==> config.mk <==
export PLATFORM = ihp-sg13g2
export DESIGN_NAME = ex_mem_stage_reg
export DESIGN_NICKNAME = d
export VERILOG_FILES = /design/src/rtl/ex_mem_stage_reg.sv
export SDC_FILE = /design/constraint.sdc
export NUM_CORES = 1
export LEC_CHECK = 0
export BUFFER_PORTS_ARGS = -buffer_cell sg13g2_buf_4
export CAP_MARGIN = 20
export CORE_AREA = 18 18 136 139
export DETAILED_ROUTE_END_ITERATION = 12
export DIE_AREA = 0 0 154 157
export GPL_TIMING_DRIVEN = 0
export PLACE_DENSITY = 0.84
export SLEW_MARGIN = 20
export SYNTH_ARGS = -nofsm -noshare
export SYNTH_HDL_FRONTEND = slang
export SYNTH_SLANG_ARGS = --single-unit
==> constraint.sdc <==
create_clock -name clk -period 1 [get_ports clk]
set_input_delay 0.2 -clock clk [delete_from_list [all_inputs] [get_ports clk]]
set_output_delay 0.2 -clock clk [all_outputs]
set_load 0.02 [all_outputs]
==> src/rtl/ex_mem_stage_reg.sv <==
// Execute->memory pipeline register with the architectural NZCV flag register.
// Each instruction's condition code is checked against the flags; a failed condition squashes its side effects.
module ex_mem_stage_reg #(
    parameter int DATA_W     = 32,
    parameter int REG_ADDR_W = 4
) (
    input  logic                  clk,
    input  logic                  rst,
    input  logic                  stall,
    input  logic                  flush,
    input  logic                  in_valid,
    input  logic [DATA_W-1:0]     in_alu_result,
    input  logic [3:0]            in_alu_flags,
    input  logic [DATA_W-1:0]     in_store_data,
    input  logic [REG_ADDR_W-1:0] in_rd,
    input  logic                  in_reg_write,
    input  logic                  in_mem_write,
    input  logic                  in_mem_to_reg,
    input  logic                  in_set_flags,
    input  logic [3:0]            in_cond,
    output logic                  cond_pass,
    output logic                  out_valid,
    output logic                  out_squashed,
    output logic [DATA_W-1:0]     out_alu_result,
    output logic [DATA_W-1:0]     out_store_data,
    output logic [REG_ADDR_W-1:0] out_rd,
    output logic                  out_reg_write,
    output logic                  out_mem_write,
    output logic                  out_mem_to_reg,
    output logic [3:0]            flags_q
);

    logic flag_n, flag_z, flag_c, flag_v;
    assign {flag_n, flag_z, flag_c, flag_v} = flags_q;

    always_comb begin
        // NOTE: default assignment first so no path through the case can infer a latch.
        cond_pass = 1'b1;
        case (in_cond)
            4'd0:    cond_pass = flag_z;
            4'd1:    cond_pass = !flag_z;
            4'd2:    cond_pass = flag_c;
            4'd3:    cond_pass = !flag_c;
            4'd4:    cond_pass = flag_n;
            4'd5:    cond_pass = !flag_n;
            4'd6:    cond_pass = flag_v;
            4'd7:    cond_pass = !flag_v;
            4'd8:    cond_pass = flag_c && !flag_z;
            4'd9:    cond_pass = !flag_c || flag_z;
            4'd10:   cond_pass = (flag_n == flag_v);
            4'd11:   cond_pass = (flag_n != flag_v);
            4'd12:   cond_pass = !flag_z && (flag_n == flag_v);
            4'd13:   cond_pass = flag_z || (flag_n != flag_v);
            default: cond_pass = 1'b1;  // AL, and 15 behaves as AL
        endcase
    end

    // NOTE: sequential state uses non-blocking assignments so every register samples pre-edge values.
    always_ff @(posedge clk) begin
        if (rst) begin
            out_valid      <= 1'b0;
            out_squashed   <= 1'b0;
            out_alu_result <= '0;
            out_store_data <= '0;
            out_rd         <= '0;
            out_reg_write  <= 1'b0;
            out_mem_write  <= 1'b0;
            out_mem_to_reg <= 1'b0;
            flags_q        <= 4'b0000;
        end else if (!stall) begin
            if (flush || !in_valid) begin
                out_valid      <= 1'b0;
                out_squashed   <= 1'b0;
                out_alu_result <= '0;
                out_store_data <= '0;
                out_rd         <= '0;
                out_reg_write  <= 1'b0;
                out_mem_write  <= 1'b0;
                out_mem_to_reg <= 1'b0;
            end else begin
                // A failed condition still travels down the pipe, but with its writes disabled.
                out_valid      <= 1'b1;
                out_squashed   <= !cond_pass;
                out_alu_result <= in_alu_result;
                out_store_data <= in_store_data;
                out_rd         <= in_rd;
                out_reg_write  <= in_reg_write  && cond_pass;
                out_mem_write  <= in_mem_write  && cond_pass;
                out_mem_to_reg <= in_mem_to_reg && cond_pass;
                if (cond_pass && in_set_flags) begin
                    flags_q <= in_alu_flags;
                end
            end
        end
    end

endmodule
==> results of run 1 <==
-- worst min path at each step --
stage / slack, ns / to / from
after global placement: 0.29 / out_squashed / out_squashed
after detailed placement: 0.30 / out_squashed / out_squashed
final: 0.06 / out_alu_result[9] / in_alu_result[9]
after CTS: 0.04 / out_alu_result[9] / in_alu_result[9]
after floorplan: 0.32 / out_alu_result[0] / in_alu_result[0]
after global routing: 0.02 / out_store_data[1] / in_store_data[1]
-- power by group through the flow --
stage	Clock (mW)	Combinational, mW	Sequential [mW]
final	2.20	0.604	4.28
after global routing	2.38	0.652	4.28
after CTS	2.24	0.588	4.28
after detailed placement	0	0.568	4.32
after global placement	0	0.530	4.32
after floorplan	0	0.181	4.35
-- what timing repair did --
action                     CTS  global route
setup endpoints to repair    9            11
setup buffers                9             2
hold buffers                 0             0
resized for setup            4             7
pin swaps                    6             8
-- routing by layer --
layer	vias to the layer above	GRT usage	wire length (um)
Metal2	1396	0.2428	9200
Metal1	1641	-	-
Metal4	0	0.002721	244
Metal3	33	0.1238	6313
Metal5	-	0	0
-- tightest hold or removal path, stage by stage --
cell	delay, ns
buf_4	0.06
a22oi_1	0.06
nor2_1	0.04
-- cells in the mapped netlist --
cell,n,area share
a21o_1,5,0.011
a21oi_1,4,0.0062
a22oi_1,69,0.13
and2_1,2,0.0031
and3_1,1,0.0022
buf_1,23,0.029
buf_2,1,0.0016
buf_8,1,0.0040
dfrbpq_1,77,0.65
inv_1,5,0.0047
mux2_1,6,0.019
nand2_1,6,0.0075
nand2b_1,3,0.0047
nand3b_1,1,0.0022
nor2_1,71,0.088
nor2b_1,8,0.012
nor3_1,5,0.0078
nor3_2,1,0.0028
o21ai_1,3,0.0047
or2_2,1,0.0019
or3_1,1,0.0022
tiehi,1,0.0012
xnor2_1,2,0.0050
xor2_1,2,0.0050
-- cells in the final DEF (no fill, tap or decap), types with 3 or more instances in the layout --
cell type / n
buf_4: 161
tiehi: 77
dfrbpq_1: 75
nor2_1: 71
a22oi_1: 69
buf_1: 62
buf_8: 22
inv_1: 8
nor2b_1: 8
nand2_1: 6
mux2_1: 6
nor3_1: 4
a21o_1: 4
buf_2: 4
o21ai_1: 3
nand2b_1: 3
a21oi_1: 3
-- stage by stage --
stage                     TNS [ns]  cell area, sq um  worst slack [ns]
final                       -2.539              9567           -0.4846
after global routing        -3.259              9567           -0.5820
after CTS                   -1.858              9509           -0.4296
after detailed placement    -14.60              8925           -0.3049
after global placement      -3.626              8751           -0.2683
after floorplan            -0.8680              6399           -0.1401
-- cell families (layout without fill, tap and decap cells) --
family / count (synthesis) / after routing / synth area share
multiplexers: 6 / 6 / 0.01865
buffers and inverters: 30 / 257 / 0.03886
XOR/XNOR: 4 / 4 / 0.009949
flip-flops: 77 / 77 / 0.6463
AO/OA/AOI/OAI: 81 / 81 / 0.1500
other: 1 / 77 / 0.001244
AND/OR/NAND/NOR: 100 / 100 / 0.1349
-- cell type report --
cell class | count | area, sq um
clock inverters | 3 | 16.33
multi-input cells | 191 | 1847
inverters | 5 | 27.22
fillers | 636 | 4213
repair buffers | 195 | 2664
clock buffers | 29 | 479.0
tie cells | 77 | 558.8
plain buffers | 25 | 199.6
flip-flops and latches | 77 | 3776
==> results.yml, run 1 <==
floorplanning:
  io_pins: 163
  tap_cells: 0
  rows: 31
  initial_core_util: 0.4237
  core_sq_um: 13780
  die_h_um: 157
  die_area_sq_um: 24180
  die_w_um: 154
timing:
  rsz0062_at_grt: "yes"
  hold_ws_ns: 0.05995
  max_freq_mhz: 673.6
  final.setup.worst_slack_ns: -0.4846
  slew_violations: 0
  hold_viol: 0
  skew_ns: 0.004256
  fin_crit_sh: 1.485
  finalCriticalPeriod_ns: 1.485
  relSlewSlack: 0.9239
  fanout_violations: 1
  setup_viol: 9
  worst_slew_pin_slew_ns: 0.1909
setup_path:
  crit-reg2reg-launch: "flags_q[0]"
  r2r-end: "out_reg_write"
  path_cells: "xor2_1 -> buf_1 -> nor3_2 -> a21oi_1 -> a21o_1 -> a21o_2 -> buf_8"
  end_kind: "primary output"
  max_stage_delay_ns: 0.20
  ff2ff_path_depth: 9
  crit_slowest_cell: "dfrbpq_2"
  cp-start-kind: "register"
  crit_type: "register to primary output"
  reg2reg_slack_ns: -0.27
  worstPathMaxFanout: 3
  critPathArrivalTime_ns: 1.28
  cp_num_buf_inv: 2
  endpoint: "cond_pass"
  required_ns: 0.80
  critPathLaunch: "flags_q[0]"
  critical_path.top_delay_family: "compound AO/OA/AOI/OAI gates"
  path_depth: 7
detailed_routing:
  route.detailed.drc: 0
  wirelength_mm: 15.76
  final_antenna_net_count: 0
  avgViaCountPerCell: 5.100
  drtIter0Drc: 115
  vias: 3070
  firstDrtPassIters: 4
  wl_per_cell_um: 26.18
yosys:
  avgSynthCellArea_sq_um: 19.53
  syn_inst: 299
  yosysUniqueCellTypes: 24
  synth-seq-area-share: 0.6463
  synth_area_sq_um: 5839
  synth_seq_cells: 77
  yosys_warnings: 1
power:
  p_per_area_nw_per_um2: 740.0
  sequentialPowerShare: 0.604
  leakage_nw: 342.7
  p_int_mw: 5.923
  power_frac_comb: 0.085
  p_sw_frac: 0.1634
  power.switching_mw: 1.157
  p_total_mw: 7.080
  power_frac_clock: 0.310
  vdd_drop_max_uv: 14640
clocking:
  cts_root_buf: "buf_4"
  clk_latency_ns: 0.33
  cts_tree: "done"
  path_clk_slew_ns: 0.03
  clk_path_buf_depth: 2
  cts.sinks: 77
  htreeDepth: 4
  numCtsBuffers: 17
cells_and_area:
  finalNonFillerCells: 602
  fin_nets: 674
  post-route-util: 0.6943
  num_antenna_cells: 0
  drive_gt1_frac: 0.3223
  reg_top3: "out_alu_result: 32 flops, out_store_data: 32 flops"
  area_growth_syn_to_layout_pct: 63.86
placement:
  hpwl_mm: 12.80
  gp_congestion: 0.5537
  dp_cells: 561
  io_buffers: 162
outcome:
  status: "complete, but fails checks"
  violations: "fanout limit, setup timing"
worst_hold_path:
  min_path_cells: 3
  hold_path.class: "input port to register"
run:
  cap_violations: 0
global_route:
  antenna_found_initial: 0
  grt_pass1_wl_mm: 23.18
  grt_overflow: 0
  grt_use_total: 0.08819
  grt_max_degree: 17
  grt_pass1_vias: 3146
Note: power is estimated with default switching activity, not from simulation.
==> run 2: changes to the inputs <==
Settings changed: CORE_AREA 18 18 136 139 to 18 18 159 120, DIE_AREA 0 0 154 157 to 0 0 177 138, SLEW_MARGIN 20 to 40.
==> run 2 against run 1 <==
Net effect:
- critical path type unchanged
- routed wire length grew 7.1%
- the flow still finishes with violations (fanout limit, setup timing)
- clock-buffer cell count shrank 1
- total power up 20%
- critical path depth fell by 1
- clock power grew 64%
- sequential power about the same
- sequential cell count is the same
- setup slack better by 0.053 ns
- utilization rose by 1.8 points
==> results.yml, run 2 (synthesized netlist as in run 1, its figures left out) <==
setup_path:
  crit_type: "register to primary output"
  max_stage_delay_ns: 0.21
  worstPathMaxFanout: 6
  reg2reg_slack_ns: -0.29
  endpoint: "cond_pass"
  ff2ff_path_depth: 8
  crit-reg2reg-launch: "flags_q[3]"
  required_ns: 0.80
  path_cells: "xnor2_1 -> nand2b_1 -> a21oi_2 -> mux2_1 -> a21o_2 -> buf_8"
  r2r-end: "flags_q[0]"
  cp-start-kind: "register"
  end_kind: "primary output"
  crit_slowest_cell: "dfrbpq_2"
  critPathLaunch: "flags_q[3]"
  critPathArrivalTime_ns: 1.23
placement:
  gp_congestion: 0.5624
  io_buffers: 162
  hpwl_mm: 13.38
detailed_routing:
  wirelength_mm: 16.88
  final_antenna_net_count: 0
  wl_per_cell_um: 28.14
  route.detailed.drc: 0
  avgViaCountPerCell: 5.217
  firstDrtPassIters: 4
  vias: 3130
  drtIter0Drc: 145
clocking:
  htreeDepth: 4
  cts.sinks: 77
  numCtsBuffers: 17
  cts_root_buf: "buf_8"
  cts_hold_buf: 0
  clk_latency_ns: 0.29
  path_clk_slew_ns: 0.03
  cts_tree: "done"
  clk_path_buf_depth: 2
timing:
  relSlewSlack: 0.9204
  final.setup.worst_slack_ns: -0.4313
  skew_ns: 0.003269
  slew_violations: 0
  fanout_violations: 1
  rsz0062_at_grt: "yes"
  max_freq_mhz: 698.7
  worst_slew_pin_slew_ns: 0.1997
  setup_viol: 9
  fin_crit_sh: 1.431
  finalCriticalPeriod_ns: 1.431
  hold_viol: 0
global_route:
  grt_use_total: 0.09379
  grt_pass1_vias: 3409
  antenna_found_initial: 0
  grt_pass1_wl_mm: 25.37
  grt_overflow: 0
  grt_max_degree: 17
floorplanning:
  initial_core_util: 0.4224
  die_area_sq_um: 24430
  die_h_um: 138
  core_sq_um: 13820
  die_w_um: 177
  tap_cells: 0
  rows: 26
  io_pins: 163
cells_and_area:
  final_common_cell: "buf_4"
  nFillCells: 612
  drive_gt1_frac: 0.3150
  post-route-util: 0.7121
  fin_nets: 673
  final_cell_mix: "buf_4, tiehi, dfrbpq_1"
  reg_top3: "out_alu_result: 32 flops, out_store_data: 32 flops"
  num_antenna_cells: 0
  area_growth_syn_to_layout_pct: 68.58
outcome:
  violations: "fanout limit, setup timing"
  status: "complete, but fails checks"
worst_hold_path:
  hold_path.class: "input port to register"
  min_path_cells: 3
power:
  p_total_mw: 8.485
  p_per_area_nw_per_um2: 862.0
  leakage_nw: 338.7
  vdd_drop_max_uv: 17410
run:
  cap_violations: 0
==> run 2: cell count changes in the layout (fill, tap and decap cells not counted) <==
cell,change
buf_2,-1
buf_8,-19
nor3_2,-1
buf_16,+16
buf_1,+2
nor3_1,+1
==> run 2: how the worst min path moves through the flow <==
stage / slack (ns) / end / start
floorplan: 0.32 / out_alu_result[0] / in_alu_result[0]
global placement: 0.30 / out_squashed / out_squashed
detailed placement: 0.31 / out_valid / out_valid
CTS: 0.07 / out_alu_result[19] / in_alu_result[19]
global route: 0.08 / out_alu_result[6] / in_alu_result[6]
finish: 0.1 / out_alu_result[6] / in_alu_result[6]
==> run 2: repair_timing <==
item                                    4_1_cts  5_1_grt
endpoints found under the setup margin       13        9
setup buffers                                 4        4
gates resized for setup                       2        1
pin swaps                                     5        8
==> run 2: where the power goes <==
group	switching (mW)	internal [mW]
combinational	0.287	0.312
sequential	0.0275	4.26
clock	1.08	2.52
total	1.39	7.09
==> run 2: through the flow <==
stage | setup slack, ns | hold WS (ns) | std cells | instance area, sq um | setup TNS [ns]
3_5_place_dp | -0.3280 | 0.3123 | 561 | 8925 | -18.47
6_report | -0.4313 | 0.09902 | 600 | 9843 | -2.421
2_1_floorplan | -0.1401 | 0.3243 | 375 | 6399 | -0.8680
5_1_grt | -0.4840 | 0.07815 | 600 | 9843 | -2.920
3_3_place_gp | -0.2690 | 0.2975 | 537 | 8751 | -5.579
4_1_cts | -0.4127 | 0.07233 | 596 | 9805 | -2.056
==> run 2: layer usage <==
metal / vias up / GRT usage / wire (um)
Metal1: 1638 / - / -
Metal5: - / 0 / 0
Metal4: 0 / 0 / 191
Metal2: 1435 / 0.2433 / 9556
Metal3: 57 / 0.1428 / 7135
==> run 2: final cells by class <==
type                       instances  area, sq um  share of cell area
buffer                            25        199.6             0.02028
clock buffer                      28        829.2             0.08424
clock inverter                     3        16.33            0.001659
inverter                           5        27.22            0.002765
multi-input combinational        191         1840              0.1869
sequential                        77         3776              0.3836
tie                               77        558.8             0.05677
timing repair buffer             194         2596              0.2638
==> run 2: critical path: cells and delay by family (launching register included) <==
kind	cells	cell delay [ns]
flip-flops	1	0.21
AND/OR/NAND/NOR	1	0.11
buffers and inverters	1	0.09
multiplexers	1	0.18
AO/OA/AOI/OAI	2	0.26
XOR/XNOR	1	0.10
==> run 3: changes to the inputs <==
Settings changed: SETUP_SLACK_MARGIN set to 0.5.
==> run 3 against run 2 <==
Net effect:
- the flow still finishes with violations (fanout limit, setup timing)
- largest cell class is now buffers
- final area up 31%
- non-clock buffer count up 110
- sequential cell count unchanged
- critical path type unchanged
- cell count up 18%
- routed wire length up 59%
- largest power group unchanged
==> results.yml, run 3 (synthesized netlist as in run 1, its figures left out) <==
outcome:
  status: "complete, but fails checks"
  violations: "fanout limit, setup timing"
timing:
  rsz0062_at_grt: "yes"
  max_freq_mhz: 613.1
  final.setup.worst_slack_ns: -0.6310
  fanout_violations: 1
  setup_viol: 9
  relSlewSlack: 0.8903
  fin_crit_sh: 1.631
  worst_slew_pin_slew_ns: 0.2751
  skew_ns: 0.0005246
  hold_viol: 0
  finalCriticalPeriod_ns: 1.631
  final.setup.tns_ns: -4.630
  slew_violations: 0
worst_hold_path:
  hold_end: "out_alu_result[17]"
  hold_path.class: "input port to register"
  min_from: "in_alu_result[17]"
  min_path_cells: 3
cells_and_area:
  reg_top3: "out_alu_result: 32 flops, out_store_data: 32 flops"
  post-route-util: 0.9319
  fin_nets: 783
  multiInputGateArea_sq_um: 1914
  postLayoutCellArea_sq_um: 12880
  area_growth_syn_to_layout_pct: 120.6
  num_antenna_cells: 0
  nFillCells: 256
  final_common_cell: "buf_1"
  final_cell_mix: "buf_1, buf_8, buf_4"
  drive_gt1_frac: 0.4690
  regArea_sq_um: 3908
global_route:
  grt_use_total: 0.1215
  grt_pass1_wl_mm: 32.28
  antenna_found_initial: 0
  grt_max_degree: 17
  grt_pass1_vias: 3870
  grt_overflow: 0
power:
  leakage_nw: 273.5
  p_per_area_nw_per_um2: 706.2
  vdd_drop_max_uv: 5501
placement:
  placed_cell_area_sq_um: 9312
  io_buffers: 162
  hpwl_mm: 12.98
  gp_congestion: 0.5598
floorplanning:
  io_pins: 163
  die_h_um: 138
  core_sq_um: 13820
  die_w_um: 177
  tap_cells: 0
  initial_core_util: 0.4224
  die_area_sq_um: 24430
  rows: 26
clocking:
  numCtsBuffers: 17
  path_clk_slew_ns: 0.03
  cts_root_buf: "buf_8"
  htreeDepth: 4
  clk_path_buf_depth: 2
  cts.sinks: 77
  clk_latency_ns: 0.29
  cts_tree: "done"
  cts_hold_buf: 0
setup_path:
  critPathArrivalTime_ns: 1.43
  cp_num_buf_inv: 1
  max_stage_delay_ns: 0.21
  reg2reg_slack_ns: -0.58
  cp_common_cell: "xor2_1"
  cp-start-kind: "register"
  end_kind: "primary output"
  crit_slowest_cell: "o21ai_1"
  crit_type: "register to primary output"
  r2r-end: "flags_q[2]"
  crit-reg2reg-launch: "flags_q[0]"
  worstPathMaxFanout: 4
  required_ns: 0.80
  path_cells: "xor2_1 -> xor2_1 -> o21ai_1 -> and2_1 -> a21o_2 -> buf_8"
  ff2ff_path_depth: 10
  critical_path.top_delay_family: "compound AO/OA/AOI/OAI gates"
detailed_routing:
  vias: 4194
  wl_per_cell_um: 37.86
  firstDrtPassIters: 5
  final_antenna_net_count: 0
  route.detailed.drc: 0
  wirelength_mm: 26.88
  avgViaCountPerCell: 5.907
  drtIter0Drc: 442
run:
  cap_violations: 0
## run 3: worst max path at each step
stage                     from            endpoint  slack [ns]  cells after the start
finish              flags_q[0]           cond_pass       -0.63                      6
global route        flags_q[0]           cond_pass       -0.75                      6
CTS                 flags_q[0]           cond_pass       -0.40                      6
detailed placement       stall  out_alu_result[28]       -0.29                      7
global placement    in_cond[0]          flags_q[1]       -0.26                      7
floorplan           flags_q[3]          flags_q[0]       -0.14                      6
## run 3: worst register-to-register path, stage delays in order (launching register included)
cell and delay [ns]:
dfrbpq_2 0.20, xor2_1 0.20, xor2_1 0.13, o21ai_1 0.21
buf_1 0.12, buf_1 0.06, buf_1 0.06, and3_1 0.12
a22oi_1 0.08, buf_2 0.12, mux2_1 0.15
## run 3: where the power goes
| group | total [mW] | internal (mW) | switching [mW] |
|---|---|---|---|
| Combinational | 1.03 | 0.606 | 0.423 |
| Clock | 3.74 | 2.53 | 1.21 |
| Sequential | 4.33 | 4.29 | 0.0430 |
## run 3: layout make-up
type | count | area share
Sequential cell | 77 | 0.3034
Inverter | 5 | 0.003099
Tie cell | 77 | 0.04339
Clock inverter | 3 | 0.001268
Timing Repair Buffer | 304 | 0.3894
Clock buffer | 28 | 0.06438
Buffer | 25 | 0.04649
Multi-Input combinational cell | 191 | 0.1486
## run 3: layer usage
metal	track usage	vias up	wire, um
Metal4	0.008044	15	2475
Metal3	0.1817	281	10590
Metal2	0.3115	2044	13730
Metal1	-	1854	-
Metal5	0	-	96
## run 3: metrics by stage
step / power, mW / instances / worst slack [ns] / hold WS, ns
floorplan: 4.600 / 375 / -0.1401 / 0.3143
global placement: 4.920 / 537 / -0.2589 / 0.2868
detailed placement: 4.958 / 561 / -0.2943 / 0.2968
CTS: 8.833 / 670 / -0.3964 / 0.07063
global route: 9.271 / 710 / -0.7542 / 0.08219
finish: 9.096 / 710 / -0.6310 / 0.09344
## run 3: repair_timing
| item | 4_1_cts | 5_1_grt |
|---|---|---|
| setup buffers | 78 | 40 |
| pin swaps | 21 | 23 |
| gates resized for setup | 228 | 38 |
| endpoints found under the setup margin | 155 | 155 |
